==> config.mk <==
export PLATFORM = ihp-sg13g2
export DESIGN_NAME = mux_2to1_4bit
export DESIGN_NICKNAME = d
export VERILOG_FILES = /design/src/rtl/mux_2to1_4bit.sv
export SDC_FILE = /design/constraint.sdc
export NUM_CORES = 1
export LEC_CHECK = 0
export BUFFER_PORTS_ARGS = -buffer_cell sg13g2_buf_1
export CORE_AREA = 18 18 81 84
export CTS_BUF_LIST = sg13g2_buf_8
export DETAILED_ROUTE_END_ITERATION = 10
export DIE_AREA = 0 0 99 102
export MAX_ROUTING_LAYER = Metal4
export REMOVE_ABC_BUFFERS = 1
export SYNTH_ARGS = -nofsm -noshare
export SYNTH_HDL_FRONTEND = slang
export SYNTH_SLANG_ARGS = --single-unit
==> constraint.sdc <==
create_clock -name clk -period 1.1 [get_ports clk]
set_clock_uncertainty 0.05 [all_clocks]
set_input_delay 0 -clock clk [delete_from_list [all_inputs] [get_ports clk]]
set_output_delay 0 -clock clk [all_outputs]
set_load 0.02 [all_outputs]
==> src/rtl/mux_2to1_4bit.sv <==
// 2-to-1 word mux with a registered copy of the result.
// Also keeps a saturating count of select changes.
module mux_2to1_4bit #(
  parameter int WIDTH = 4,
  parameter int CNT_W = 8
) (
  output logic [WIDTH-1:0] Out,
  input  logic [WIDTH-1:0] a,
  input  logic [WIDTH-1:0] b,
  input  logic             s,
  input  logic             clk,
  input  logic             rst,
  output logic [WIDTH-1:0] Out_r,
  output logic             s_r,
  output logic [CNT_W-1:0] sel_changes
);

  localparam logic [CNT_W-1:0] CNT_ONE = CNT_W'(1);
  localparam logic [CNT_W-1:0] CNT_MAX = '1;

  assign Out = s ? b : a;

  always_ff @(posedge clk) begin
    if (rst) begin
      Out_r       <= '0;
      s_r         <= 1'b0;
      sel_changes <= '0;
    end else begin
      Out_r <= Out;
      s_r   <= s;
      // s_r is the select of the previous edge
      if ((s != s_r) && (sel_changes != CNT_MAX))
        sel_changes <= sel_changes + CNT_ONE;
    end
  end

endmodule

==> ihp-sg13g2_excerpts/config.mk <==
# From ihp-sg13g2/config.mk (excerpt)
# The design's config.mk overrides what is set with ?=.
export DONT_USE_CELLS += \
sg13g2_lgcp_1 \
sg13g2_sighold \
sg13g2_slgcp_1 \
sg13g2_dfrbp_2
export IO_PLACER_V ?= Metal2
export IO_PLACER_H ?= Metal3
export CORE_MARGIN ?= 17.5
export PLACE_DENSITY ?= 0.65
export MIN_ROUTING_LAYER    ?= Metal2
export MAX_ROUTING_LAYER    ?= Metal5
==> ihp-sg13g2_excerpts/tech.lef <==
# From ihp-sg13g2/lef/sg13g2_tech.lef (excerpt)
LAYER Metal2
  TYPE ROUTING ;
  DIRECTION VERTICAL ;
  PITCH 0.48 ;
  WIDTH 0.20 ;
END Metal2
LAYER Metal3
  TYPE ROUTING ;
  DIRECTION HORIZONTAL ;
  PITCH 0.42 ;
  WIDTH 0.20 ;
END Metal3
LAYER Metal4
  TYPE ROUTING ;
  DIRECTION VERTICAL ;
  PITCH 0.48 ;
  WIDTH 0.20 ;
END Metal4
LAYER Metal5
  TYPE ROUTING ;
  DIRECTION HORIZONTAL ;
  PITCH 0.42 ;
  WIDTH 0.20 ;
END Metal5
# From ihp-sg13g2/lef/sg13g2_stdcell.lef (excerpt)
SITE CoreSite
  CLASS CORE ;
  SIZE 0.48 BY 3.78 ;
END CoreSite
==> ihp-sg13g2_excerpts/setRC.tcl <==
# From ihp-sg13g2/setRC.tcl (excerpt)
# kohm/um and pF/um, for estimates until the routed wires are extracted.
set_layer_rc -layer Metal2 -resistance 2.53519E-03 -capacitance 1.69121E-04
set_layer_rc -layer Metal3 -resistance 1.54329E-03 -capacitance 1.82832E-04
set_layer_rc -layer Metal4 -resistance 6.31424E-04 -capacitance 1.66454E-04
set_layer_rc -layer Metal5 -resistance 6.84051E-04 -capacitance 8.57431E-05
set_wire_rc -signal -resistance 2.07259E-03 -capacitance 1.73072E-04
set_wire_rc -clock -resistance 2.48603E-03 -capacitance 1.44812E-04
==> ihp-sg13g2_excerpts/cells.lib <==
/* Excerpt of the cell library that the flow read, with its values unchanged. Cells: for some kinds
   of gate, the type with the most instances after synthesis. It also covers part of the worst setup
   path after synthesis. Delay tables are given for some arcs of that path, cut to the rows and
   columns near its slews and loads. Where several tables fit an arc's edges, the slowest sets its
   delay; tables that set no delay on this path are left out. The other tables are samples, cut to
   their first index points. Other cells, attributes and tables are omitted. */
/* ihp-sg13g2/lib/sg13g2_stdcell_typ_1p20V_25C.lib */
library (sg13g2_stdcell_typ_1p20V_25C) {
  delay_model : table_lookup;
  capacitive_load_unit (1,pf);
  leakage_power_unit : "1pW";
  time_unit : "1ns";
  voltage_unit : "1V";
  nom_temperature : 25;
  nom_voltage : 1.2;
  operating_conditions (sg13g2_stdcell_typ_1p20V_25C) {
    process : 1;
    temperature : 25;
    voltage : 1.2;
  }
  lu_table_template (TIMING_DELAY_7x7ds1) {
    variable_1 : input_net_transition;
    variable_2 : total_output_net_capacitance;
  }
  power_lut_template (passive_POWER_7x1ds1) {
    variable_1 : input_transition_time;
  }
  cell (sg13g2_a221oi_1) {
    area : 14.5152;
    pin (Y) {
      direction : "output";
      function : "!((A1*A2)+(B1*B2)+C1)";
      max_capacitance : 0.3;
      timing () {
        related_pin : "A2";
        timing_sense : negative_unate;
        timing_type : combinational;
        when : "(A1 * B1 * !B2 * !C1)";
        cell_rise (TIMING_DELAY_7x7ds1) {
          index_1 ("0.0186, 0.0966");
          index_2 ("0.001, 0.0234, 0.039");
          values ( \
            "0.118621, 0.318279, 0.455509", \
            "0.148888, 0.349803, 0.48724" \
          );
        }
      }
    }
    pin (A1) {
      direction : "input";
      capacitance : 0.00296655;
    }
    pin (A2) {
      direction : "input";
      capacitance : 0.00300247;
    }
    pin (B1) {
      direction : "input";
      capacitance : 0.00292453;
    }
    pin (B2) {
      direction : "input";
      capacitance : 0.00302059;
    }
    pin (C1) {
      direction : "input";
      capacitance : 0.0028559;
    }
  }
  cell (sg13g2_dfrbpq_1) {
    area : 48.9888;
    cell_leakage_power : 510.516;
    pin (Q) {
      direction : "output";
      function : "IQ";
      max_capacitance : 0.3;
      timing () {
        related_pin : "CLK";
        timing_sense : non_unate;
        timing_type : rising_edge;
        cell_rise (TIMING_DELAY_7x7ds1) {
          index_1 ("0.0186, 0.0966");
          index_2 ("0.0234, 0.039");
          values ( \
            "0.221556, 0.264872", \
            "0.259702, 0.303134" \
          );
        }
      }
    }
    pin (CLK) {
      direction : "input";
      capacitance : 0.00276968;
      internal_power () {
        rise_power (passive_POWER_7x1ds1) {
          index_1 ("0.0186, 0.0966, 0.174");
          values ( \
            "0.0110468, 0.0106605, 0.0106869" \
          );
        }
      }
    }
    pin (D) {
      direction : "input";
      capacitance : 0.00141962;
    }
    pin (RESET_B) {
      direction : "input";
      capacitance : 0.00508666;
    }
    ff (IQ,IQN) {
      clear : "RESET_B'";
      clocked_on : "CLK";
      next_state : "D";
    }
  }
  cell (sg13g2_inv_1) {
    area : 5.4432;
    cell_leakage_power : 63.0032;
    pin (Y) {
      direction : "output";
      function : "!(A)";
      max_capacitance : 0.3;
    }
    pin (A) {
      direction : "input";
      capacitance : 0.00286745;
    }
  }
  cell (sg13g2_mux2_1) {
    area : 18.144;
    cell_leakage_power : 246.339;
    pin (X) {
      direction : "output";
      function : "(!S*A0)+(S*A1)";
      max_capacitance : 0.3;
    }
    pin (A0) {
      direction : "input";
      capacitance : 0.00278055;
    }
    pin (A1) {
      direction : "input";
      capacitance : 0.00288461;
    }
    pin (S) {
      direction : "input";
      capacitance : 0.00505031;
    }
  }
  cell (sg13g2_nand2b_1) {
    area : 9.072;
    pin (Y) {
      direction : "output";
      function : "!(!A_N*B)";
      max_capacitance : 0.3;
      timing () {
        related_pin : "B";
        timing_sense : negative_unate;
        timing_type : combinational;
        cell_fall (TIMING_DELAY_7x7ds1) {
          index_1 ("0.0966, 0.174");
          index_2 ("0.001, 0.0234");
          values ( \
            "0.0611691, 0.167966", \
            "0.0754259, 0.198831" \
          );
        }
      }
    }
    pin (A_N) {
      direction : "input";
      capacitance : 0.00224218;
    }
    pin (B) {
      direction : "input";
      capacitance : 0.00302537;
    }
  }
  cell (sg13g2_nand3_1) {
    area : 9.072;
    cell_leakage_power : 87.1848;
    pin (Y) {
      direction : "output";
      function : "!(A*B*C)";
      max_capacitance : 0.3;
    }
    pin (A) {
      direction : "input";
      capacitance : 0.00287977;
    }
    pin (B) {
      direction : "input";
      capacitance : 0.00300949;
    }
    pin (C) {
      direction : "input";
      capacitance : 0.00297917;
    }
  }
  cell (sg13g2_nor2b_1) {
    area : 9.072;
    cell_leakage_power : 130.258;
    pin (Y) {
      direction : "output";
      function : "!(A+!B_N)";
      max_capacitance : 0.3;
    }
    pin (A) {
      direction : "input";
      capacitance : 0.00292348;
    }
    pin (B_N) {
      direction : "input";
      capacitance : 0.00226593;
    }
  }
  cell (sg13g2_nor2b_2) {
    area : 12.7008;
    pin (Y) {
      direction : "output";
      function : "!(A+!B_N)";
      max_capacitance : 0.6;
      timing () {
        related_pin : "B_N";
        timing_sense : positive_unate;
        timing_type : combinational;
        cell_rise (TIMING_DELAY_7x7ds1) {
          index_1 ("0.0966, 0.174, 0.3294");
          index_2 ("0.001, 0.0468, 0.078");
          values ( \
            "0.116584, 0.252127, 0.34221", \
            "0.14183, 0.278166, 0.368214", \
            "0.178896, 0.316831, 0.406917" \
          );
        }
      }
    }
    pin (A) {
      direction : "input";
      capacitance : 0.00567165;
    }
    pin (B_N) {
      direction : "input";
      capacitance : 0.00268047;
    }
  }
  cell (sg13g2_xor2_1) {
    area : 14.5152;
    pin (X) {
      direction : "output";
      function : "(A^B)";
      max_capacitance : 0.3;
      timing () {
        related_pin : "B";
        timing_sense : positive_unate;
        timing_type : combinational;
        when : "!A";
        cell_rise (TIMING_DELAY_7x7ds1) {
          index_1 ("0.0966, 0.174, 0.3294");
          index_2 ("0.001, 0.0234");
          values ( \
            "0.106176, 0.236836", \
            "0.127468, 0.258204", \
            "0.158904, 0.289961" \
          );
        }
      }
    }
    pin (A) {
      direction : "input";
      capacitance : 0.00574527;
    }
    pin (B) {
      direction : "input";
      capacitance : 0.00513561;
    }
  }
}
### The excerpt's cells in the synthesized netlist

Instances and area:

| library cell | number | area (um^2) |
|---|---|---|
| dfrbpq_1 | 13 | 636.9 |
| nor2b_1 | 7 | 63.5 |
| mux2_1 | 5 | 90.7 |
| nand3_1 | 3 | 27.2 |
| inv_1 | 3 | 16.3 |
| a221oi_1 | 2 | 29.0 |
| xor2_1 | 1 | 14.5 |
| nor2b_2 | 1 | 12.7 |
| nand2b_1 | 1 | 9.1 |
| other types (11) | 23 | 206.8 |
| total | 59 | 1106.8 |

### Worst setup path after synthesis, arc by arc

No wires, ideal clock.

| start of the path | value |
|---|---|
| path kind | register to register |
| clock arrival at the launching flip-flop | 0.0000 ns |

Arcs:

| library cell | arc | edge in and out | input slew (ns) | fanout | output load (pF) | cell delay (ns) | arrival at the output (ns) |
|---|---|---|---|---|---|---|---|
| dfrbpq_1 | CLK->Q | rise->rise | 0.0000 | 2 | 0.0252 | 0.2175 | 0.2175 |
| xor2_1 | B->X | rise->rise | 0.1104 | 5 | 0.0145 | 0.1888 | 0.4063 |
| nor2b_2 | B_N->Y | rise->rise | 0.1466 | 7 | 0.0205 | 0.1909 | 0.5972 |
| nand2b_1 | B->Y | rise->fall | 0.1182 | 1 | 0.0030 | 0.0749 | 0.6721 |
| a221oi_1 | A2->Y | fall->rise | 0.0427 | 1 | 0.0014 | 0.1316 | 0.8037 |

| end of the path | value |
|---|---|
| arrival time | 0.8037 ns |
| data required time | 0.9118 ns |
| setup slack | 0.1081 ns |

==> flow_summary.yaml <==
status:
  outcome: "finished clean"
timing:
  worst_pin_slew_ns: 0.166
  max_freq_mhz: 1010
  finalSetupViolations: 0
  finalHoldViolations: 0
  slew_viol_final: 0
  setup_tns_ns: 0
  timing.final.crit_period_ns: 0.991
  fanout_violations: 0
  setup_ws_ns: 0.109
  slew_headroom_pct: 93.4
  post-route-period-util_pct: 90.1
  rsz0062_at_grt: "false"
routing:
  drtAntennaViolNets: 0
  metal4WireLength_um: 29
  drt-initial-drc-count: 56
  metal2Wirelength_um: 1080
  route.metal3.wl_um: 1010
  routedWlPerCell_um: 20.4
  vias: 515
  maxUsedRoutingLayer: "Metal4"
  wirelength_um: 2120
  first_pass_iters: 4
  vias_per_cell: 4.95
  drc: 0
power_and_ir_drop:
  power.density_nw_per_um2: 721
  swShare_pct: 15.5
  irDropWorstVdd_mv: 3.93
  p_seq_share_pct: 62.7
  power_mw: 1.07
  power_switching_mw: 0.165
  internal_power_mw: 0.903
  p_comb_share_pct: 8.1
  p_leak_nw: 162
  pwr-share-clk_pct: 29.2
worst_hold_path:
  min_to: "Out_r[0]"
  hp-class: "in2reg"
  hold_path_depth: 2
  worstHoldStart: "rst"
worst_setup_path:
  cpPeakStageDelay_ns: 0.22
  cp-end-kind: "flip-flop"
  cp.required_ns: 1.04
  reg2reg_slack_ns: 0.11
  crit_chain: "xor2_1 -> nor2b_2 -> nand2b_1 -> a221oi_1"
  crit_path_max_fanout: 7
  rr_worst_depth: 4
  worst-setup-path-type: "reg2reg"
  r2r_end: "sel_changes[6]"
  r2r-start: "s_r"
  worstPathArrival_ns: 0.93
  cp-start-kind: "flip-flop"
  cp_slowest_cell: "nor2b_2"
grt:
  grt_pass1_wl_um: 3430
  grt_pass1_vias: 529
  overflow: 0
  grt_max_degree: 9
  grt_use_total_pct: 4.55
  antenna_found_initial: 0
floorplanning:
  die_h_um: 102
  start_util_pct: 27.6
  coreArea_sq_um: 4010
  fp.dieW_um: 99
  rows: 17
  dieArea_sq_um: 10100
  io_pins: 28
  taps: 0
clock_network:
  cts.sinks: 13
  cts-buffers-inserted: 3
  root_buffer: "buf_8"
  cts.clk_slew.worst_paths_ns: 0.03
  cts_buffer_depth: 2
  clk_latency_ns: 0.13
  cts-htree-levels: 1
  tritoncts: "done"
placement:
  post-dp-hpwl_um: 1830
  dp_slack_ns: 0.130
  gp_congestion: 0.691
  io_buffers: 27
  dpl_cell_area_sq_um: 1400
  dp.cells: 99
logic_synthesis:
  yosys_register_bits: 13
  yosysWarnings: 1
  synth_area_sq_um: 1110
  synthesis.instances: 59
  netlist.top_cell.by_area: "dfrbpq_1"
  ys_seq_area_share_pct: 57.5
  syn_area_per_cell_sq_um: 18.8
  netlist.area_leader.share_pct: 57.5
  synth_area_leaders: "dfrbpq_1, mux2_1, nor2b_1"
  yosysUniqueCellTypes: 20
layout:
  finalNonFillerCells: 104
  final_cell_mix: "buf_1, tiehi, dfrbpq_1"
  antennaDiodeCount: 0
  area_delta_synth_final_pct: 33.9
  final_common_cell: "buf_1"
  n_fill_cell: 269
  design_area_sq_um: 1480
  layout-drive-gt1-share_pct: 4.81
  layout.nets: 116
run:
  maxCapViolCount: 0
## worst max-delay path, delay by kind of cell, from the launching register on
kind / cells / cell delay [ns]
compound gates: 1 / 0.14
simple gates: 2 / 0.31
xor+xnor: 1 / 0.18
flops: 1 / 0.18
## worst max-delay path by stage
stage | end | cells after the start | from | slack (ns)
2_1_floorplan | sel_changes[6] | 4 | s_r | 0.11
3_3_place_gp | sel_changes[6] | 4 | s_r | 0.14
3_5_place_dp | sel_changes[6] | 4 | s_r | 0.13
4_1_cts | sel_changes[6] | 4 | s_r | 0.12
5_1_grt | sel_changes[6] | 4 | s_r | 0.002
6_report | sel_changes[6] | 4 | s_r | 0.11
## cell usage after synthesis
cell type and instances:
a21oi_1 2, nand3_1 3, dfrbpq_1 13, inv_1 3, nand4_1 2, tiehi 1
mux2_1 5, nor2_1 4, nand2_1 2, nor3_1 6, nand2b_1 1, buf_1 1
and2_1 2, o21ai_1 1, a221oi_1 2, and3_1 1, nor2b_2 1, and4_1 1
nor2b_1 7, xor2_1 1
## logic make-up after synthesis
kind of cell    after synthesis  synth area share (%)
other cells                   1                 0.656
buf+inv                       4                  2.13
compound gates                5                  5.08
simple gates                 30                  25.1
flops                        13                  57.5
xor+xnor                      1                  1.31
mux                           5                  8.20
## sequential cells by signal, summed over array words and instances (netlist names)
signal and count:
Out_r 4, s_r 1, sel_changes 8
## per-layer routing
layer   up-vias  track usage, %
Metal4        0               0
Metal5        -               -
Metal1      295               -
Metal2      214            7.99
Metal3        6            5.43
## area by class of cell
cell class	count	area [sq um]	share of cell area [%]
clock buffer	3	70.8	4.77
clock inverter	1	5.44	0.367
inverter	3	16.3	1.10
multi-input combinational	41	439	29.6
sequential	13	639	43.1
tie	13	94.3	6.36
timing repair buffer	30	218	14.7
## metrics by stage
step                      hold slack, ns  util (%)
after CTS                         0.0215      36.7
after floorplan                  0.00272         -
after global routing              0.0350      37.0
after global placement             0.156      34.8
after detailed placement           0.158      34.8
final                             0.0180      37.0
## timing repair
action | CTS | global route
setup buffers | 0 | 1
setup endpoints to repair | 0 | 1
gates resized for setup | 0 | 1
hold buffers | 0 | 0
## power by group through the flow
stage	registers (mW)	logic (mW)	clock network, mW
finish	0.670	0.0865	0.312
global route	0.672	0.0963	0.339
CTS	0.669	0.0867	0.324
detailed placement	0.675	0.0864	0
global placement	0.675	0.0847	0
floorplan	0.684	0.0397	0
Power figures use the tool's default switching activity.
